--- config.mk ---
export PLATFORM = asap7
export DESIGN_NAME = xy_dac_arbiter
export DESIGN_NICKNAME = d
export VERILOG_FILES = /design/src/rtl/xy_dac_arbiter.sv
export SDC_FILE = /design/constraint.sdc
export NUM_CORES = 1
export LEC_CHECK = 0
export ABC_AREA = 1
export BUFFER_PORTS_ARGS = -buffer_cell BUFx4_ASAP7_75t_R
export CAP_MARGIN = 40
export CORE_ASPECT_RATIO = 0.9
export CORE_MARGIN = 0.75
export CORE_UTILIZATION = 47
export CORNER = BC
export CTS_CLUSTER_DIAMETER = 20
export DETAILED_ROUTE_END_ITERATION = 10
export PLACE_DENSITY = 0.77
export SLEW_MARGIN = 5
export SYNTH_ARGS = -nofsm -noshare
export SYNTH_HDL_FRONTEND = slang
export SYNTH_SLANG_ARGS = --single-unit
--- constraint.sdc ---
# times in ps, capacitances in fF
create_clock -name clk -period 180 [get_ports clk]
set_clock_uncertainty 20 [all_clocks]
set_input_delay 36 -clock clk [delete_from_list [all_inputs] [get_ports clk]]
set_output_delay 36 -clock clk [all_outputs]
set_load 1 [all_outputs]
--- src/rtl/xy_dac_arbiter.sv ---
// xy_dac_arbiter
// Shares one X/Y DAC pair between two point-stream requesters.
// Requesters are served round-robin. Each accepted point goes through two
// windows on the DACs:
//   1. A settle window of SETTLE_CYCLES cycles with the beam blanked.
//   2. A dwell window of max(dwell_cycles, 1) cycles with the beam unblanked.
//
// Ports:
//   clk, reset        clock; synchronous active-high reset
//   req0_valid/x/y    requester 0 point and valid
//   req0_ready        requester 0 point accepted this cycle
//   req1_valid/x/y    requester 1 point and valid
//   req1_ready        requester 1 point accepted this cycle
//   dwell_cycles      unblanked hold time, sampled when a point is accepted
//   xdac, ydac        registered DAC codes
//   blank             registered beam blank (1 = beam off)
//   grant_id          registered source of the point on the DACs
//   busy              1 while a point is being settled or dwelled
module xy_dac_arbiter #(
  parameter int unsigned SETTLE_CYCLES = 4,
  parameter int unsigned DWELL_W       = 8
) (
  input  logic               clk,
  input  logic               reset,
  input  logic               req0_valid,
  input  logic [7:0]         req0_x,
  input  logic [7:0]         req0_y,
  output logic               req0_ready,
  input  logic               req1_valid,
  input  logic [7:0]         req1_x,
  input  logic [7:0]         req1_y,
  output logic               req1_ready,
  input  logic [DWELL_W-1:0] dwell_cycles,
  output logic [7:0]         xdac,
  output logic [7:0]         ydac,
  output logic               blank,
  output logic               grant_id,
  output logic               busy
);

  // A zero-cycle settle window still needs a 1-bit counter to stay legal.
  localparam int unsigned SCW = (SETTLE_CYCLES > 32'd0) ? $clog2(SETTLE_CYCLES + 32'd1) : 32'd1;
  localparam logic [SCW-1:0] SETTLE_LOAD = SCW'(SETTLE_CYCLES);

  typedef enum logic [1:0] {
    ST_IDLE   = 2'd0,
    ST_SETTLE = 2'd1,
    ST_DWELL  = 2'd2
  } state_e;

  state_e             state_q, state_d;
  logic               last_grant_q, last_grant_d;
  logic [SCW-1:0]     settle_cnt_q, settle_cnt_d;
  logic [DWELL_W-1:0] dwell_cnt_q, dwell_cnt_d;
  logic [7:0]         xdac_q, xdac_d;
  logic [7:0]         ydac_q, ydac_d;
  logic               blank_q, blank_d;
  logic               grant_q, grant_d;
  logic               g0_s, g1_s, idle_s;
  logic [DWELL_W-1:0] dwell_load_s;

  // Round-robin arbitration: under contention the requester that did not win
  // last time gets the grant.
  always_comb begin
    g0_s       = req0_valid & (~req1_valid | last_grant_q);
    g1_s       = req1_valid & (~req0_valid | ~last_grant_q);
    idle_s     = (state_q == ST_IDLE) & ~reset;
    req0_ready = idle_s & g0_s;
    req1_ready = idle_s & g1_s;
  end

  // A dwell request of zero still shows the point for one cycle.
  always_comb begin
    if (dwell_cycles == '0) begin
      dwell_load_s = DWELL_W'(1);
    end else begin
      dwell_load_s = dwell_cycles;
    end
  end

  // Next-state logic for the point sequencer and its registered outputs.
  always_comb begin
    state_d      = state_q;
    last_grant_d = last_grant_q;
    settle_cnt_d = settle_cnt_q;
    dwell_cnt_d  = dwell_cnt_q;
    xdac_d       = xdac_q;
    ydac_d       = ydac_q;
    blank_d      = blank_q;
    grant_d      = grant_q;
    case (state_q)
      ST_IDLE: begin
        if (req0_ready | req1_ready) begin
          xdac_d       = req1_ready ? req1_x : req0_x;
          ydac_d       = req1_ready ? req1_y : req0_y;
          grant_d      = req1_ready;
          last_grant_d = req1_ready;
          dwell_cnt_d  = dwell_load_s;
          settle_cnt_d = SETTLE_LOAD;
          if (SETTLE_CYCLES == 32'd0) begin
            state_d = ST_DWELL;
            blank_d = 1'b0;
          end else begin
            state_d = ST_SETTLE;
            blank_d = 1'b1;
          end
        end else begin
          blank_d = 1'b1;
        end
      end
      ST_SETTLE: begin
        if (settle_cnt_q <= SCW'(1)) begin
          state_d = ST_DWELL;
          blank_d = 1'b0;
        end else begin
          settle_cnt_d = settle_cnt_q - SCW'(1);
        end
      end
      ST_DWELL: begin
        if (dwell_cnt_q <= DWELL_W'(1)) begin
          state_d = ST_IDLE;
          blank_d = 1'b1;
        end else begin
          dwell_cnt_d = dwell_cnt_q - DWELL_W'(1);
        end
      end
      default: begin
        state_d = ST_IDLE;
        blank_d = 1'b1;
      end
    endcase
  end

  // State and output registers; reset abandons any point in flight.
  always_ff @(posedge clk) begin
    if (reset) begin
      state_q      <= ST_IDLE;
      last_grant_q <= 1'b1;
      settle_cnt_q <= '0;
      dwell_cnt_q  <= '0;
      xdac_q       <= 8'd0;
      ydac_q       <= 8'd0;
      blank_q      <= 1'b1;
      grant_q      <= 1'b0;
    end else begin
      state_q      <= state_d;
      last_grant_q <= last_grant_d;
      settle_cnt_q <= settle_cnt_d;
      dwell_cnt_q  <= dwell_cnt_d;
      xdac_q       <= xdac_d;
      ydac_q       <= ydac_d;
      blank_q      <= blank_d;
      grant_q      <= grant_d;
    end
  end

  assign xdac     = xdac_q;
  assign ydac     = ydac_q;
  assign blank    = blank_q;
  assign grant_id = grant_q;
  assign busy     = (state_q != ST_IDLE);

endmodule

--- asap7_excerpts/config.mk ---
# Some lines of asap7/config.mk
# A value set with ?= is a default, which the design's own settings replace.
export DONT_USE_CELLS          = *x1p*_ASAP7* *xp*_ASAP7*
export DONT_USE_CELLS          += SDF* ICG*
export IO_PLACER_H             ?= M4
export IO_PLACER_V             ?= M5
export PLACE_DENSITY ?= 0.60
export MIN_ROUTING_LAYER       ?= M2
export MIN_CLK_ROUTING_LAYER   ?= M4
export MAX_ROUTING_LAYER       ?= M7
--- asap7_excerpts/tech.lef ---
# Some lines of asap7/lef/asap7_tech_1x_201209.lef
LAYER M1
  TYPE ROUTING ;
  DIRECTION VERTICAL ;
  PITCH 0.036 ;
  WIDTH 0.018 ;
END M1
LAYER M2
  TYPE ROUTING ;
  DIRECTION HORIZONTAL ;
  WIDTH 0.018 ;
  PITCH 0.045 0.036 ;
END M2
LAYER M3
  TYPE ROUTING ;
  DIRECTION VERTICAL ;
  PITCH 0.036 ;
  WIDTH 0.018 ;
END M3
LAYER M4
  TYPE ROUTING ;
  DIRECTION HORIZONTAL ;
  PITCH 0.048 ;
  WIDTH 0.024 ;
END M4
LAYER M5
  TYPE ROUTING ;
  DIRECTION VERTICAL ;
  PITCH 0.048 ;
  WIDTH 0.024 ;
END M5
LAYER M6
  TYPE ROUTING ;
  DIRECTION HORIZONTAL ;
  PITCH 0.064 ;
  WIDTH 0.032 ;
END M6
LAYER M7
  TYPE ROUTING ;
  DIRECTION VERTICAL ;
  PITCH 0.064 ;
  WIDTH 0.032 ;
  TYPE ROUTING ;
  DIRECTION VERTICAL ;
END M7
# Some lines of asap7/lef/asap7sc7p5t_28_R_1x_220121a.lef
SITE asap7sc7p5t
  CLASS CORE ;
  SIZE 0.054 BY 0.270 ;
END asap7sc7p5t
--- asap7_excerpts/setRC.tcl ---
# Some lines of asap7/setRC.tcl
# kohm/um and fF/um, for estimates until the routed wires are extracted.
set_layer_rc -layer M2 -resistance 4.62311E-02 -capacitance 1.84542E-01
set_layer_rc -layer M3 -resistance 3.63251E-02 -capacitance 1.53955E-01
set_layer_rc -layer M4 -resistance 2.03083E-02 -capacitance 1.89434E-01
set_layer_rc -layer M5 -resistance 1.93005E-02 -capacitance 1.71593E-01
set_layer_rc -layer M6 -resistance 1.18619E-02 -capacitance 1.76146E-01
set_layer_rc -layer M7 -resistance 1.25311E-02 -capacitance 1.47030E-01
set_wire_rc -signal -resistance 3.23151E-02 -capacitance 1.73323E-01
set_wire_rc -clock -resistance 5.13971E-02 -capacitance 1.44549E-01
--- asap7_excerpts/cells.lib ---
/* An excerpt, not the whole library; the values are those that the flow read. It holds, for a
   selection of cell families, the type with the most instances after synthesis of run 1. It also
   covers part of the worst setup path after synthesis of run 1. Some of that path's arcs have their
   delay table, in full. Of an arc's conditions, only those that set its delay on the path are kept.
   Units and nominal conditions, the same in each file, are given once. Everything else is left out.
   */
/* asap7/lib/NLDM/asap7sc7p5t_AO_RVT_FF_nldm_211120.lib.gz */
library (asap7sc7p5t_AO_RVT_FF_nldm_211120) {
  delay_model : table_lookup;
  capacitive_load_unit (1,ff);
  leakage_power_unit : "1pW";
  time_unit : "1ps";
  voltage_unit : "1V";
  input_threshold_pct_fall : 50;
  input_threshold_pct_rise : 50;
  nom_temperature : 0;
  nom_voltage : 0.77;
  output_threshold_pct_fall : 50;
  output_threshold_pct_rise : 50;
  slew_lower_threshold_pct_fall : 10;
  slew_lower_threshold_pct_rise : 10;
  slew_upper_threshold_pct_fall : 90;
  slew_upper_threshold_pct_rise : 90;
  operating_conditions (PVT_0P77V_0C) {
    process : 1;
    temperature : 0;
    voltage : 0.77;
  }
  lu_table_template (delay_template_7x7_x1) {
    variable_1 : input_net_transition;
    variable_2 : total_output_net_capacitance;
  }
  cell (AO21x1_ASAP7_75t_R) {
    area : 0.08748;
    pin (Y) {
      direction : output;
      function : "(A1 * A2) + (B)";
      timing () {
        related_pin : "B";
        timing_sense : positive_unate;
        timing_type : combinational;
        when : "(!A1 * A2)";
        cell_fall (delay_template_7x7_x1) {
          index_1 ("5, 10, 20, 40, 80, 160, 320");
          index_2 ("0.72, 1.44, 2.88, 5.76, 11.52, 23.04, 46.08");
          values ( \
            "14.9859, 17.1689, 20.9613, 27.8794, 41.2786, 67.9014, 121.083", \
            "16.1007, 18.2854, 22.0666, 28.9953, 42.4014, 69.0261, 122.209", \
            "18.1893, 20.3957, 24.1997, 31.1317, 44.5267, 71.1549, 124.335", \
            "21.4145, 23.7052, 27.5874, 34.5734, 48.0512, 74.688, 127.859", \
            "26.231, 28.6314, 32.6428, 39.769, 53.2913, 80.0352, 133.199", \
            "33.7709, 36.3984, 40.5847, 47.8101, 61.3779, 88.0961, 141.433", \
            "45.2899, 48.1824, 52.787, 60.49, 74.245, 101.124, 154.347" \
          );
        }
      }
    }
    pin (A1) {
      direction : input;
      capacitance : 0.620008;
    }
    pin (A2) {
      direction : input;
      capacitance : 0.634173;
    }
    pin (B) {
      direction : input;
      capacitance : 0.634463;
    }
  }
  cell (AOI21x1_ASAP7_75t_R) {
    area : 0.11664;
    leakage_power () {
      value : 80.7926;
    }
    pin (Y) {
      direction : output;
      function : "(!A1 * !B) + (!A2 * !B)";
    }
    pin (A1) {
      direction : input;
      capacitance : 1.23979;
    }
    pin (A2) {
      direction : input;
      capacitance : 1.08977;
    }
    pin (B) {
      direction : input;
      capacitance : 1.24162;
    }
  }
}
/* asap7/lib/NLDM/asap7sc7p5t_INVBUF_RVT_FF_nldm_220122.lib.gz */
library (asap7sc7p5t_INVBUF_RVT_FF_nldm_211120) {
  lu_table_template (delay_template_7x7_x1) {
    variable_1 : input_net_transition;
    variable_2 : total_output_net_capacitance;
  }
  cell (BUFx12f_ASAP7_75t_R) {
    area : 0.26244;
    pin (Y) {
      direction : output;
      function : "A";
      timing () {
        related_pin : "A";
        timing_sense : positive_unate;
        timing_type : combinational;
        cell_fall (delay_template_7x7_x1) {
          index_1 ("5, 10, 20, 40, 80, 160, 320");
          index_2 ("5.76, 11.52, 23.04, 46.08, 92.16, 184.32, 368.64");
          values ( \
            "12.252, 13.9989, 16.9135, 22.1278, 31.9075, 51.2091, 89.6831", \
            "13.8548, 15.603, 18.5397, 23.7199, 33.5404, 52.8436, 91.3182", \
            "16.8647, 18.6264, 21.5805, 26.7748, 36.5894, 55.8234, 94.3049", \
            "21.2243, 23.0763, 26.1282, 31.413, 41.3017, 60.529, 99.0054", \
            "27.3667, 29.3252, 32.5475, 37.9913, 47.9343, 67.343, 105.668", \
            "35.987, 38.1467, 41.6004, 47.2449, 57.2506, 76.5994, 115.15", \
            "48.4865, 50.9096, 54.6943, 60.816, 71.0482, 90.4158, 128.824" \
          );
        }
      }
    }
    pin (A) {
      direction : input;
      capacitance : 2.60175;
    }
  }
  cell (INVx1_ASAP7_75t_R) {
    area : 0.04374;
    leakage_power () {
      value : 32.6162;
    }
    pin (Y) {
      direction : output;
      function : "!A";
    }
    pin (A) {
      direction : input;
      capacitance : 0.683716;
    }
  }
}
/* asap7/lib/NLDM/asap7sc7p5t_OA_RVT_FF_nldm_211120.lib.gz */
library (asap7sc7p5t_OA_RVT_FF_nldm_211120) {
  cell (OAI21x1_ASAP7_75t_R) {
    area : 0.11664;
    leakage_power () {
      value : 91.5746;
    }
    pin (Y) {
      direction : output;
      function : "(!A1 * !A2) + (!B)";
    }
    pin (A1) {
      direction : input;
      capacitance : 1.23921;
    }
    pin (A2) {
      direction : input;
      capacitance : 1.07892;
    }
    pin (B) {
      direction : input;
      capacitance : 1.37889;
    }
  }
}
/* asap7/lib/NLDM/asap7sc7p5t_SIMPLE_RVT_FF_nldm_211120.lib.gz */
library (asap7sc7p5t_SIMPLE_RVT_FF_nldm_250407) {
  lu_table_template (delay_template_7x7) {
    variable_1 : input_net_transition;
    variable_2 : total_output_net_capacitance;
  }
  cell (NAND2x1_ASAP7_75t_R) {
    area : 0.08748;
    cell_leakage_power : 73.0228;
    leakage_power () {
      value : 73.0228;
    }
    pin (Y) {
      direction : output;
      function : "(!A) + (!B)";
    }
    pin (A) {
      direction : input;
      capacitance : 1.07898;
    }
    pin (B) {
      direction : input;
      capacitance : 1.08055;
    }
  }
  cell (NAND2x2_ASAP7_75t_R) {
    area : 0.1458;
    pin (Y) {
      direction : output;
      function : "(!A) + (!B)";
      timing () {
        related_pin : "A";
        timing_sense : negative_unate;
        timing_type : combinational;
        cell_rise (delay_template_7x7) {
          index_1 ("5, 10, 20, 40, 80, 160, 320");
          index_2 ("1.44, 2.88, 5.76, 11.52, 23.04, 46.08, 92.16");
          values ( \
            "7.70223, 9.71987, 13.6363, 21.3366, 36.6264, 67.135, 128.084", \
            "9.34862, 11.3785, 15.3199, 23.0438, 38.3531, 68.8662, 129.848", \
            "12.2252, 14.6549, 18.7669, 26.515, 41.8539, 72.3806, 133.367", \
            "16.3774, 19.5022, 24.8643, 33.517, 48.88, 79.4439, 140.475", \
            "22.4811, 26.5498, 33.5988, 44.9362, 62.9085, 93.5507, 154.657", \
            "31.7285, 37.1278, 46.3945, 61.2255, 84.9883, 121.485, 183.076", \
            "46.8582, 53.7978, 65.5195, 85.1937, 116.415, 164.683, 238.864" \
          );
        }
      }
    }
    pin (A) {
      direction : input;
      capacitance : 2.09909;
    }
    pin (B) {
      direction : input;
      capacitance : 2.22176;
    }
  }
}
/* asap7/lib/NLDM/asap7sc7p5t_SEQ_RVT_FF_nldm_220123.lib */
library (asap7sc7p5t_SEQ_RVT_FF_nldm_220123) {
  cell (DFFHQNx1_ASAP7_75t_R) {
    area : 0.2916;
    leakage_power () {
      value : 150.698;
    }
    pin (QN) {
      direction : output;
      function : "IQN";
    }
    pin (CLK) {
      direction : input;
      capacitance : 0.52201;
    }
    pin (D) {
      direction : input;
      capacitance : 0.62135;
    }
    ff (IQN,IQNN) {
      clocked_on : "CLK";
      next_state : "!D";
    }
  }
}
After elaboration in Yosys (flattened, before gate mapping)

Cells that the tools add are included.

Flip-flop bits (word level): 32
Input bits: 44
Output and inout port bits: 21
Word-level logic and storage cells: 57

$add $sub $neg: 2
Order comparisons: 2
Equal/unequal tests: 7
Multiplexer cells: 16
Bitwise operators: 12
Reductions and logical operators: 10

Operators by type and width:

| kind                                                 | count |
|---|---|
| two-way mux 8 bit                                    | 5 |
| one-hot mux 8 bit (2 select lines)                   | 1 |
| AND reduction 3 bit                                  | 3 |
| <= comparator 8 x 1 -> 1 bit (second input constant) | 1 |
| logical NOT 8 bit                                    | 1 |
| != test 2 bit (second input constant)                | 4 |
| subtractor 8 x 1 -> 8 bit (second input constant)    | 1 |
| two-way mux 2 bit                                    | 3 |
| two-way mux 3 bit                                    | 2 |
| one-hot mux 2 bit (3 select lines)                   | 1 |
| one-hot mux 3 bit (2 select lines)                   | 1 |
| nonzero test 2 bit                                   | 3 |
| AND 1 bit                                            | 5 |
| inverter 1 bit                                       | 4 |
| AND reduction 2 bit                                  | 2 |
| <= comparator 3 x 1 -> 1 bit (second input constant) | 1 |
| OR 1 bit                                             | 3 |
| subtractor 3 x 1 -> 3 bit (second input constant)    | 1 |
| equality test 2 x 1 -> 1 bit (second input constant) | 1 |
| equality test 2 bit (second input constant)          | 1 |
| logical NOT 2 bit                                    | 1 |
| two-way mux 1 bit                                    | 2 |
| != test 2 x 1 -> 1 bit (second input constant)       | 1 |
| one-hot mux 1 bit (2 select lines)                   | 1 |

Logic depth before layout (Yosys ltp)

Gate-level depths: netlist of run 1.

Depth after elaboration: 7
Gate-level depth with buffers: 8
Mapped depth without buffers: 8

Worst setup path after synthesis of run 1

Ideal clock, no wire load.

Path type: register to register
From: register state_q[1]
To: register xdac_q[0] (netlist: xdac[0])
Library setup time: 11.6 ps
Arrival: 159.8 ps
Required time: 148.4 ps
Setup slack: -11.4 ps
Cell stages (with the launch flop): 9
Path buffers: 1
Period minus slack after synthesis: 191.4 ps
Cells stage by stage: DFFHQNx1 > NAND2x2 > NOR2x2 > NAND2x2 > INVx4 > BUFx12f > AO21x1 > OAI21x1 > AOI21x1

Cells in the longest elaborated chain, start to end: 5
Elaborated cells on any way between the ends: 7
Classes of those cells: mux: 1; bitwise: 4; reduce/logical: 2

Ends and longest elaborated chain:

| what                          | RTL line | RTL |
|---|---|---|
| start: declaration            | 51       | `state_e state_q, state_d;` |
| start signal: assignment      | 146      | `state_q <= state_d;` |
| logical NOT 2 bit (*)         | 67       | `idle_s = (state_q == ST_IDLE) & ~reset;` |
| AND 1 bit (*)                 | 67       |  |
| AND 1 bit (*)                 | 69       | `req1_ready = idle_s & g1_s;` |
| via req1_ready                | 32       | `output logic req1_ready,` |
| OR 1 bit                      | 93       | `if (req0_ready \| req1_ready) begin` |
| AND reduction 2 bit (no line) | -        |  |
| end signal: assignment        | 141      | `xdac_q <= 8'd0;` |
| end signal: assignment        | 150      | `xdac_q <= xdac_d;` |
| end: declaration              | 55       | `logic [7:0] xdac_q, xdac_d;` |

The timed path passes the listed nets; every way through them passes the cells marked *.
A chain may end at the register's enable or synchronous reset.

Worst setup path after layout of run 1

From: register last_grant_q
To: output port req1_ready

Cells in the longest elaborated chain, start to end: 4

Ends and longest elaborated chain:

| what                     | RTL line | RTL |
|---|---|---|
| start: declaration       | 52       | `logic last_grant_q, last_grant_d;` |
| start signal: assignment | 147      | `last_grant_q <= last_grant_d;` |
| inverter 1 bit           | 66       | `g1_s = req1_valid & (~req0_valid \| ~last_grant_q);` |
| OR 1 bit                 | 66       |  |
| AND 1 bit                | 66       |  |
| AND 1 bit                | 69       |  |
| end: declaration         | 32       |  |

Every way passes these cells.

Cells and area after synthesis of run 1, for the excerpt's cell types

Cells by type:

| cell             | count | total area (um^2) |
|---|---|---|
| INVx1            | 39    | 1.706 |
| NAND2x1          | 33    | 2.887 |
| DFFHQNx1         | 32    | 9.331 |
| AOI21x1          | 30    | 3.499 |
| AO21x1           | 26    | 2.274 |
| OAI21x1          | 25    | 2.916 |
| NAND2x2          | 3     | 0.437 |
| BUFx12f          | 1     | 0.262 |
| other types (16) | 46    | 4.680 |
| total            | 235   | 27.994 |

Cell delays on the worst setup path before layout of run 1

Ideal clock, no wire load.

Path type: register to register
Clock arrival at the launching flip-flop: 0.0 ps

Arc by arc:

| cell     | arc       | transitions  | slew at the input (ps) | output load (fF) | cell delay (ps) | arrival at the output (ps) |
|---|---|---|---|---|---|---|
| DFFHQNx1 | CLK -> QN | rise -> fall | 0.0                    | 4.17             | 44.0            | 44.0 |
| NAND2x2  | A -> Y    | fall -> rise | 30.8                   | 3.23             | 17.8            | 61.9 |
| NOR2x2   | B -> Y    | rise -> fall | 20.1                   | 4.68             | 14.2            | 76.0 |
| NAND2x2  | B -> Y    | fall -> rise | 17.9                   | 9.64             | 22.0            | 98.0 |
| INVx4    | A -> Y    | rise -> fall | 35.7                   | 7.67             | 13.9            | 111.9 |
| BUFx12f  | A -> Y    | fall -> fall | 17.4                   | 6.71             | 16.4            | 128.3 |
| AO21x1   | B -> Y    | fall -> fall | 7.2                    | 1.38             | 17.5            | 145.8 |
| OAI21x1  | B -> Y    | fall -> rise | 10.4                   | 1.09             | 6.5             | 152.3 |
| AOI21x1  | A2 -> Y   | rise -> fall | 15.9                   | 0.62             | 7.5             | 159.8 |

Arrival: 159.8 ps
Required time: 148.4 ps
Setup slack: -11.4 ps

==> results of run 1 <==
layout make-up:
| type | count | area (um2) | area share |
|---|---|---|---|
| Inverter | 40 | 1.81 | 0.0430 |
| Tap cell | 52 | 1.52 | 0.0360 |
| Multi-Input combinational cell | 153 | 16.5 | 0.393 |
| Sequential cell | 32 | 9.33 | 0.222 |
| Timing Repair Buffer | 119 | 12.1 | 0.288 |
| Clock inverter | 1 | 0.0729 | 0.00173 |
| Clock buffer | 7 | 0.671 | 0.0159 |
worst max path at each step:
stage | startpoint | end | slack, ps
6_report | last_grant_q | req1_ready | -23
5_1_grt | state_q[0] | req1_ready | -31
2_1_floorplan | state_q[1] | xdac[0] | -10
3_5_place_dp | req1_valid | settle_cnt_q[1] | -12
3_3_place_gp | req1_valid | settle_cnt_q[1] | -9
4_1_cts | state_q[1] | req1_ready | -22
synth_stat cells:
cell type	instances	area share
AND4x1	1	0.0036
NOR2x2	1	0.0052
AND3x1	2	0.0063
INVx1	39	0.061
NOR2x1	13	0.041
BUFx2	6	0.016
AOI211x1	2	0.013
NOR3x1	1	0.0057
OAI21x1	25	0.10
NAND3x1	1	0.0057
OA211x2	1	0.0042
BUFx12f	1	0.0094
AND2x2	6	0.019
BUFx3	3	0.0094
XOR2x2	3	0.017
INVx4	1	0.0031
NAND2x2	3	0.016
AO221x1	1	0.0052
DFFHQNx1	32	0.33
AOI21x1	30	0.13
OA21x2	3	0.011
OR2x2	1	0.0031
AO21x1	26	0.081
NAND2x1	33	0.10
cells in the final DEF (no fill, tap or decap), types with 3 or more instances in the layout:
cell,synthesis,layout
AND2x2,6,5
AO21x1,26,26
AOI21x1,30,30
BUFx2,6,22
BUFx3,3,25
BUFx4,0,62
BUFx6f,0,15
DFFHQNx1,32,32
INVx1,39,38
NAND2x1,33,24
NAND2x2,3,12
NOR2x1,13,12
OA21x2,3,3
OAI21x1,25,25
XOR2x2,3,3
per-layer routing:
metal / GRT usage / wire, um / vias up
M7: 0 / 0 / -
M6: 0 / 0 / 0
M2: 0.213 / 229 / 1224
M1: - / - / 985
M3: 0.191 / 302 / 137
M5: 0.0320 / 34 / 0
M4: 0.0447 / 58 / 47
kinds of logic (layout without fill, tap and decap cells):
logic type,after synthesis,after routing
AOI/OAI and AO/OA,88,88
xor gates and xnor gates,3,3
buffers and inverters,50,167
DFF,32,32
and+or+nand+nor,62,62
report_power, final:
| part | internal, mW | total (mW) | switching (mW) | leakage, nW |
|---|---|---|---|---|
| Clock | 0.0848 | 0.181 | 0.0963 | 0.538 |
| Sequential | 0.321 | 0.342 | 0.0215 | 5.13 |
| Combinational | 0.242 | 0.461 | 0.219 | 22.5 |
critical path, stage by stage (launching register included):
cell,delay [ps]
DFFHQNx1,43
INVx1,14
AOI21x1,16
NAND2x2,17
INVx4,7
BUFx6f,12
registers in the layout, summed over array words and instances (netlist names):
name and flops:
last_grant_q 1, blank 1, settle_cnt_q 3, dwell_cnt_q 8, grant_id 1, xdac 8, state_q 2, ydac 8
metrics by stage:
stage	hold slack [ps]	util	std cells
after global placement	24.8	0.668	369
after detailed placement	25.2	0.668	369
final	5.84	0.740	404
after CTS	5.99	0.739	404
after global routing	1.98	0.740	404
after floorplan	20.1	-	235
what timing repair did:
item	4_1_cts	5_1_grt
hold buffers	16	0
setup endpoints to repair	27	33
endpoints found under the hold margin	16	0
pin swaps	11	2
setup buffers	9	0
gates resized for setup	24	3
gates cloned	2	0
==> reports/metrics.csv, run 1 <==
stage,metric,value,unit
logic_synthesis,synthesized area,28.0,um2
final_layout,Layout Area Growth over Synthesis,50.3,%
sta,Tcrit/Tclk final,1.13,
sta,Max Transition Viols Final,0,
logic_synthesis,Mean Syn Cell Area,0.119,um2
pwr,Pwr Total,0.985,mW
worst_setup_path,reg2reg setup slack,-23,ps
floorplanning,row cnt,26,
final_layout,n_diodes,0,
sta,RSZ-0062 raised after global routing,yes,
worst_setup_path,arrival time worst endpoint,147,ps
floorplanning,Die Wd,9.64,um
clocking,Clock Sinks,32,
clocking,CTS max path bufs,2,
logic_synthesis,post-synthesis sequential area ratio,0.333,
status,failing checks,setup timing,
routing,DR iter-0 viols,16,
sta,Setup-failing EPs final,30,
global_route,vias in the first global route,2423,
status,outcome,finished with violations,
clocking,CTS Buf Count,5,
placement,Place WS,-12.0,ps
clocking,worst-skew pair later-pin latency,38,ps
worst_setup_path,reg2reg start,state_q[1],
routing,Routed wire per std cell,1.54,um
worst_hold_path,hold_sp,req0_x[6],
floorplanning,Initial Util,0.492,
final_layout,ratio of cells with drive above 1 in the final layout,0.446,
logic_synthesis,Netlist cell types,24,
placement,Final GP Congestion,0.573,
placement,HPWL after detailed placement,454,um
floorplanning,num ports,65,
logic_synthesis,largest family of logic cells by synthesized area,compound AO/OA/AOI/OAI gates,
routing,Routed Wire Length,624,um
sta,Tmin final,203,ps
placement,"Cell Area, Placed",38.0,um2
clocking,CTS tree,done,
sta,Fmax,4920,MHz
worst_setup_path,startpoint types,register,
global_route,first-pass GRT wire length,1050,um
sta,endpoints failing hold,0,
worst_setup_path,RR Endpoint,dwell_cnt_q[5],
global_route,Total GRT Usage,0.0987,
sta,worst rel slew slack,0.823,
logic_synthesis,Ys Warns,1,
pwr,pwr/cell area,23400,mW/mm2
worst_hold_path,Min-Delay Endpoint,xdac[6],
floorplanning,die area,85.0,um2
logic_synthesis,post-synthesis compound-gate area fraction,0.343,
sta,Final TNS setup,-413,ps
worst_hold_path,Hold Path Class,in -> reg,
worst_setup_path,Register-to-Register Path Depth,8,
routing,vias per cell,5.92,
worst_setup_path,kind of critical path,reg -> out,
routing,Vias,2393,
logic_synthesis,Adder-Cell Fraction of Synth Area,0,
sta,Worst Tran Pin Value,56.7,ps
routing,antenna-violating nets left,0,
placement,port bufs,64,
logic_synthesis,Syn Nets,279,
sta,final worst setup slack,-23.2,ps
pwr,Leak Pwr,28.2,nW
logic_synthesis,xor/xnor cell area share of the yosys netlist,0.0172,
global_route,gr ovfl total,0,
worst_setup_path,critical path peak fanout,3,
worst_hold_path,Hold Crit Depth,4,
floorplanning,Die Height,8.82,um
routing,TritonRoute pass-1 iters,3,
final_layout,nets,395,
logic_synthesis,"FF+latch count, synth",32,
final_layout,cell area after layout,42.1,um2
floorplanning,core area,56.9,um2
final_layout,Fill cells,268,
clocking,Max H-tree Level,2,
global_route,largest net degree at the start of global routing,26,
run,total of max-cap violations,0,
worst_setup_path,critical path endpoint category,output port,
clocking,clock slew at reported path FFs,24,ps
logic_synthesis,Gate Count Post-Synth,235,
worst_setup_path,Worst EP required,124,ps
routing,drt drc,0,
logic_synthesis,simple-gate area share of the yosys netlist,0.208,
pwr,peak supply drop,0.00525,V
clocking,clock root cell,BUFx2,
Note: power is estimated with default switching activity, not from simulation.
==> run 2: changes to the inputs <==
--- a/config.mk
+++ b/config.mk
@@ -5,7 +5,6 @@
 export SDC_FILE = /design/constraint.sdc
 export NUM_CORES = 1
 export LEC_CHECK = 0
-export ABC_AREA = 1
 export BUFFER_PORTS_ARGS = -buffer_cell BUFx4_ASAP7_75t_R
 export CAP_MARGIN = 40
 export CORE_ASPECT_RATIO = 0.9
@@ -14,7 +13,7 @@
 export CORNER = BC
 export CTS_CLUSTER_DIAMETER = 20
 export DETAILED_ROUTE_END_ITERATION = 10
-export PLACE_DENSITY = 0.77
+export PLACE_DENSITY = 0.78
 export SLEW_MARGIN = 5
 export SYNTH_ARGS = -nofsm -noshare
 export SYNTH_HDL_FRONTEND = slang
==> reports/metrics.csv, run 2 <==
stage,metric,value,unit,change
status,outcome,finished with violations,,unchanged
status,failing checks,setup timing,,unchanged
logic_synthesis,ys flop type,DFFHQNx1,,unchanged
pwr,peak supply drop,0.00509,V,was 0.00525 V
logic_synthesis,Post-synth top cells,"DFFHQNx1 (32), INVx1 (29), AO21x1 (26)",,"was INVx1 (39), NAND2x1 (33), DFFHQNx1 (32)"
worst_setup_path,Worst EP required,124,ps,about the same
pwr,sequential share of power,0.371,,was 0.348
placement,port bufs,64,,unchanged
worst_setup_path,crit path cell chain,AND2x4 -> INVx5 -> OR4x1 -> INVx1 -> BUFx4f,,was INVx1 -> AOI21x1 -> NAND2x2 -> INVx4 -> BUFx6f
sta,final worst setup slack,-32.5,ps,was -23.2 ps
floorplanning,Initial Util,0.479,,was 0.492
sta,Tmin final,212,ps,was 203 ps
worst_setup_path,Max stage delay on crit path,45,ps,was 43 ps
routing,TritonRoute pass-1 iters,2,,was 3
logic_synthesis,Mean Syn Cell Area,0.121,um2,was 0.119 um2
pwr,pwr/cell area,24600,mW/mm2,was 23400 mW/mm2
floorplanning,core area,55.0,um2,was 56.9 um2
routing,DR iter-0 viols,39,,was 16
logic_synthesis,share of the synthesized area in the top cell type,0.354,,was 0.333
routing,drt drc,0,,unchanged
sta,Setup-failing EPs final,32,,was 30
logic_synthesis,async set-reset flop share out of synthesis,0,,unchanged
clocking,Max H-tree Level,2,,unchanged
logic_synthesis,most common cell in the netlist,DFFHQNx1,,was INVx1
sta,Tcrit/Tclk final,1.18,,was 1.13
final_layout,"commonest non-fill, non-tap cell in the layout",BUFx4,,unchanged
logic_synthesis,Yosys top cell by area,DFFHQNx1,,unchanged
worst_setup_path,Top delay family on crit path,simple AND/OR/NAND/NOR gates,,was flip-flops
worst_setup_path,CP max-delay cell,DFFHQNx2,,was DFFHQNx1
sta,RSZ-0062 raised after global routing,yes,,unchanged
routing,Vias,2350,,was 2393
placement,Final GP Congestion,0.535,,was 0.573
sta,Fmax,4710,MHz,was 4920 MHz
pwr,Pwr Total,0.947,mW,was 0.985 mW
routing,Routed Wire Length,593,um,was 624 um
logic_synthesis,"top cells by area, synth","DFFHQNx1 (35%), AO21x1 (8.6%), OA211x2 (8.0%), AND3x1 (7.6%), NAND2x1 (7.3%)",,"was DFFHQNx1 (33%), AOI21x1 (12%), OAI21x1 (10%), NAND2x1 (10%), AO21x1 (8.1%)"
routing,antenna-violating nets left,0,,unchanged
final_layout,cell area after layout,38.5,um2,was 42.1 um2
global_route,Total GRT Usage,0.0925,,was 0.0987
clocking,clock root cell,BUFx2,,unchanged
logic_synthesis,post-synthesis sequential area ratio,0.354,,was 0.333
clocking,clock slew at reported path FFs,23,ps,was 24 ps
logic_synthesis,synthesized area,26.3,um2,was 28.0 um2
worst_setup_path,startpoint types,register,,unchanged
run,total of max-cap violations,0,,unchanged
pwr,Logic pwr share,0.464,,was 0.468
floorplanning,Die Wd,9.39,um,was 9.64 um
final_layout,ratio of cells with drive above 1 in the final layout,0.530,,was 0.446
logic_synthesis,Syn Nets,261,,was 279
worst_setup_path,critical path endpoint category,output port,,unchanged
clocking,worst-skew pair later-pin latency,38,ps,about the same
logic_synthesis,Netlist cell types,31,,was 24
pwr,P_int,0.646,mW,was 0.648 mW
sta,endpoints failing hold,0,,unchanged
pwr,Sw Share,0.318,,was 0.342
global_route,first-pass GRT wire length,967,um,was 1050 um
clocking,CTS Buf Count,5,,unchanged
worst_setup_path,arrival time worst endpoint,156,ps,was 147 ps
global_route,largest net degree at the start of global routing,18,,was 26
pwr,Clock power frac,0.165,,was 0.184
clocking,CTS Hold Bufs,0,,was 16
logic_synthesis,Ys Warns,1,,unchanged
final_layout,Layout Area Growth over Synthesis,46.4,%,was 50.3%
final_layout,nets,356,,was 395
final_layout,n_diodes,0,,unchanged
worst_hold_path,Hold Path Class,in -> reg,,unchanged
placement,"Cell Area, Placed",36.2,um2,was 38.0 um2
worst_setup_path,kind of critical path,reg -> out,,unchanged
clocking,CTS max path bufs,2,,unchanged
logic_synthesis,Gate Count Post-Synth,217,,was 235
floorplanning,row cnt,26,,unchanged
global_route,vias in the first global route,2249,,was 2423
sta,worst rel slew slack,0.889,,was 0.823
final_layout,"commonest non-fill, non-tap cells in the layout","BUFx4 (62), DFFHQNx1 (31), INVx1 (27)",,"was BUFx4 (62), INVx1 (38), DFFHQNx1 (32)"
clocking,Clock Sinks,32,,unchanged
routing,vias per cell,6.44,,was 5.92
clocking,CTS tree,done,,unchanged
worst_setup_path,Buf/Inv on CP,3,,unchanged
worst_setup_path,critical path peak fanout,3,,unchanged
logic_synthesis,"FF+latch count, synth",32,,unchanged
placement,HPWL after detailed placement,416,um,was 454 um
sta,Worst Tran Pin Value,35.5,ps,was 56.7 ps
floorplanning,Die Height,8.60,um,was 8.82 um
pwr,net load switching power,0.301,mW,was 0.337 mW
pwr,Leak Pwr,26.6,nW,was 28.2 nW
sta,Max Transition Viols Final,0,,unchanged
routing,Routed wire per std cell,1.62,um,was 1.54 um
floorplanning,num ports,65,,unchanged
global_route,gr ovfl total,0,,unchanged
floorplanning,die area,80.7,um2,was 85.0 um2
==> run 2: metrics by stage <==
stage | setup slack, ps | util | hold WS, ps | TNS, ps | instances
4_1_cts | -35.3 | 0.685 | 1.53 | -428 | 360
3_3_place_gp | -11.7 | 0.658 | 24.9 | -200 | 344
3_5_place_dp | -12.3 | 0.658 | 25.3 | -225 | 344
2_1_floorplan | -18.8 | - | 23.4 | -281 | 217
5_1_grt | -38.7 | 0.701 | 0.203 | -712 | 365
6_report | -32.5 | 0.701 | 1.53 | -562 | 365
==> run 2: kinds of logic (layout without fill, tap and decap cells) <==
logic type | after synthesis | after routing | synth area share
compound gates | 68 | 68 | 0.281
xor+xnor | 1 | 1 | 0.00609
buf+inv | 44 | 139 | 0.105
flops | 32 | 32 | 0.354
simple gates | 72 | 73 | 0.253
==> run 2: worst paths after layout <==
kind / start / to / slack, ps / cells after the start
max reg2reg: state_q[1] / dwell_cnt_q[7] / -23 / 8
min reg2reg: blank / blank / 26 / 2
max: state_q[1] / req0_ready / -32 / 5
min: reset / dwell_cnt_q[4] / 2 / 3
==> run 2: routing by layer <==
layer  vias to the layer above  wire length (um)  GRT usage
M1                         940                 -          -
M6                           0                 0          0
M7                           -                 0          0
M2                        1214               223      0.206
M3                         146               273      0.166
M4                          50                57     0.0338
M5                           0                39     0.0481
==> run 2: worst reg2reg max path, delay by kind of cell (launching register included) <==
kind                   cells  stage delay (ps)
AOI/OAI and AO/OA          2               49
and+or+nand+nor            3               47
DFF                        1               46
buffers and inverters      3               43
==> run 2: cell type report <==
cell class	instances	area, um2
Sequential cell	32	9.35
Clock buffer	8	0.627
Multi-Input combinational cell	142	15.2
Fill cell	300	16.4
Tap cell	52	1.52
Timing Repair Buffer	101	10.5
Inverter	30	1.43
==> run 2: what timing repair did <==
action                                  4_1_cts  5_1_grt
cloned                                        4        1
setup buffers                                 4        6
pin swaps                                    10        9
resized for setup                            10        8
endpoints found under the setup margin       22       33
==> run 2: power by group through the flow <==
stage / clock, mW / combinational (mW) / sequential [mW]
after global routing: 0.168 / 0.456 / 0.353
after floorplan: 0 / 0.274 / 0.364
final: 0.156 / 0.439 / 0.351
after CTS: 0.158 / 0.416 / 0.351
after global placement: 0 / 0.391 / 0.361
after detailed placement: 0 / 0.394 / 0.361
==> run 3: changes to the inputs <==
==> constraint.sdc (replaced) <==
# times in ps, capacitances in fF
create_clock -name clk -period 180 [get_ports clk]
set_clock_uncertainty 20 [all_clocks]
set_input_delay 9 -clock clk [delete_from_list [all_inputs] [get_ports clk]]
set_output_delay 9 -clock clk [all_outputs]
set_load 1 [all_outputs]
==> reports/metrics.csv, run 3 (synthesized netlist as in run 2, its figures left out) <==
stage,metric,value,unit,change
sta,RSZ-0062 raised after global routing,yes,,unchanged
routing,Routed Wire Length,661,um,was 593 um
final_layout,"commonest non-fill, non-tap cells in the layout","BUFx2 (74), BUFx4 (62), DFFHQNx1 (31)",,"was BUFx4 (62), DFFHQNx1 (31), INVx1 (27)"
worst_setup_path,critical path endpoint category,register,,was output port
routing,Routed wire per std cell,1.54,um,was 1.62 um
placement,port bufs,64,,unchanged
worst_setup_path,Max stage delay on crit path,45,ps,about the same
worst_setup_path,Top delay family on crit path,compound AO/OA/AOI/OAI gates,,was simple AND/OR/NAND/NOR gates
worst_setup_path,critical path peak fanout,6,,was 3
routing,vias per cell,6.16,,was 6.44
placement,Final GP Congestion,0.572,,was 0.535
clocking,CTS max path bufs,2,,unchanged
worst_setup_path,arrival time worst endpoint,199,ps,was 156 ps
floorplanning,row cnt,26,,unchanged
sta,Final TNS setup,-94.2,ps,was -562 ps
worst_hold_path,hold_sp,req0_x[3],,was reset
worst_hold_path,Min-Delay Endpoint,xdac[3],,was dwell_cnt_q[4]
pwr,Pwr Total,0.991,mW,was 0.947 mW
clocking,CTS tree,done,,unchanged
sta,Max Transition Viols Final,0,,unchanged
status,outcome,finished with violations,,unchanged
sta,worst rel slew slack,0.879,,was 0.889
clocking,CTS Buf Count,5,,unchanged
placement,dpl cells,345,,was 344
final_layout,Multi-input gate area,14.9,um2,was 15.2 um2
floorplanning,Die Wd,9.39,um,unchanged
sta,endpoints failing hold,0,,unchanged
pwr,Leak Pwr,28.8,nW,was 26.6 nW
clocking,Max H-tree Level,2,,unchanged
worst_setup_path,RR Endpoint,dwell_cnt_q[5],,was dwell_cnt_q[7]
worst_setup_path,startpoint types,register,,unchanged
worst_hold_path,Hold Path Class,in -> reg,,unchanged
final_layout,Final Instance Count excl. Fillers,430,,was 365
routing,drt drc,0,,unchanged
run,total of max-cap violations,0,,unchanged
worst_setup_path,crit path cell chain,AND2x4 -> BUFx6f -> OA211x2 -> OR2x6 -> AO21x1 -> AOI21x1,,was AND2x4 -> INVx5 -> OR4x1 -> INVx1 -> BUFx4f
floorplanning,Initial Util,0.479,,unchanged
routing,DR top layer,M5,,unchanged
clocking,clock root cell,BUFx2,,unchanged
routing,antenna-violating nets left,0,,unchanged
routing,DR iter-0 viols,39,,unchanged
clocking,Clock Sinks,32,,unchanged
final_layout,Layout Area Growth over Synthesis,63.0,%,was 46.4%
sta,Worst Tran Pin Value,38.9,ps,was 35.5 ps
global_route,vias in the first global route,2558,,was 2249
placement,HPWL after detailed placement,422,um,was 416 um
routing,WL M3,342,um,was 273 um
global_route,largest net degree at the start of global routing,23,,was 18
final_layout,register area,9.35,um2,unchanged
floorplanning,die area,80.7,um2,unchanged
sta,hold_ws,2.05,ps,was 1.53 ps
worst_setup_path,reg2reg setup slack,-8,ps,was -23 ps
sta,final worst setup slack,-8.38,ps,was -32.5 ps
floorplanning,core area,55.0,um2,unchanged
global_route,Total GRT Usage,0.102,,was 0.0925
sta,Setup-failing EPs final,22,,was 32
clocking,worst-skew pair later-pin latency,38,ps,about the same
pwr,pwr/cell area,23100,mW/mm2,was 24600 mW/mm2
sta,Fmax,5310,MHz,was 4710 MHz
routing,Routed M2 length,225,um,was 223 um
final_layout,"commonest non-fill, non-tap cell in the layout",BUFx2,,was BUFx4
routing,TritonRoute pass-1 iters,3,,was 2
worst_setup_path,Buf/Inv on CP,1,,was 3
worst_setup_path,Register-to-Register Path Depth,6,,was 8
pwr,peak supply drop,0.00677,V,was 0.00509 V
routing,WL M4,68,um,was 57 um
floorplanning,num ports,65,,unchanged
sta,Tcrit/Tclk final,1.05,,was 1.18
final_layout,Fill cells,230,,was 300
worst_hold_path,Hold Crit Depth,4,,was 3
status,failing checks,setup timing,,unchanged
final_layout,nets,421,,was 356
worst_setup_path,CP max-delay cell,DFFHQNx1,,was DFFHQNx2
final_layout,ratio of cells with drive above 1 in the final layout,0.601,,was 0.530
global_route,first-pass GRT wire length,1060,um,was 967 um
worst_setup_path,kind of critical path,reg -> reg,,was reg -> out
placement,Place WS,-7.37,ps,was -12.3 ps
sta,Tmin final,188,ps,was 212 ps
clocking,clock slew at reported path FFs,24,ps,was 23 ps
floorplanning,Die Height,8.60,um,unchanged
routing,Vias,2648,,was 2350
worst_setup_path,reg2reg start,state_q[0],,was state_q[1]
worst_setup_path,Worst EP required,190,ps,was 124 ps
global_route,gr ovfl total,0,,unchanged
final_layout,n_diodes,0,,unchanged
==> run 3: cell types whose count changed in the layout (fill, tap and decap cells not counted), moves of 2 or more <==
cell,previous run,this run
BUFx2,8,74
BUFx4f,4,1
BUFx3,24,26
BUFx6f,11,9
NAND2x1,10,12
NAND2x2,13,11
==> run 3: worst max-delay path by stage <==
stage	from	to	slack [ps]	depth (start not counted)
2_1_floorplan	dwell_cnt_q[3]	dwell_cnt_q[3]	-19	6
3_3_place_gp	state_q[1]	dwell_cnt_q[7]	-6	7
3_5_place_dp	state_q[1]	dwell_cnt_q[7]	-7	7
4_1_cts	state_q[0]	req0_ready	-9	5
5_1_grt	state_q[0]	req0_ready	-13	5
6_report	state_q[0]	dwell_cnt_q[5]	-8	6
==> run 3: stage by stage <==
stage | cell area (um2) | util
2_1_floorplan | 27.3 | -
3_3_place_gp | 36.2 | 0.659
3_5_place_dp | 36.2 | 0.659
4_1_cts | 42.0 | 0.764
5_1_grt | 42.9 | 0.781
6_report | 42.9 | 0.781
==> run 3: cell type report <==
| type | count | area share |
|---|---|---|
| Clock inverter | 1 | 0.00170 |
| Tap cell | 52 | 0.0353 |
| Inverter | 30 | 0.0330 |
| Sequential cell | 32 | 0.218 |
| Timing Repair Buffer | 166 | 0.349 |
| Clock buffer | 7 | 0.0156 |
| Multi-Input combinational cell | 142 | 0.347 |
==> run 3: where the power goes <==
| group | leakage, nW | switching [mW] | total (mW) | internal, mW |
|---|---|---|---|---|
| sequential | 5.18 | 0.0274 | 0.351 | 0.323 |
| clock | 0.538 | 0.0935 | 0.178 | 0.0847 |
| combinational | 23.1 | 0.187 | 0.462 | 0.275 |
| total | 28.8 | 0.308 | 0.991 | 0.683 |
==> run 3: repair_timing <==
| action | in CTS | in global routing |
|---|---|---|
| endpoints found under the hold margin | 27 | 5 |
| pin swaps | 3 | 14 |
| setup buffers | 4 | 4 |
| resized for setup | 3 | 4 |
| hold buffers | 63 | 5 |
| endpoints found under the setup margin | 11 | 27 |
| gates cloned | 0 | 1 |
==> run 3: metal layers <==
metal | GRT usage | vias to the layer above
M6 | 0 | 0
M2 | 0.206 | 1351
M4 | 0.0363 | 45
M5 | 0.0355 | 0
M3 | 0.214 | 182
M1 | - | 1070
M7 | 0 | -
==> run 3: worst min-delay path: stages <==
cell and delay, ps:
BUFx2 11, BUFx4 17, AO21x1 14, OA211x2 21
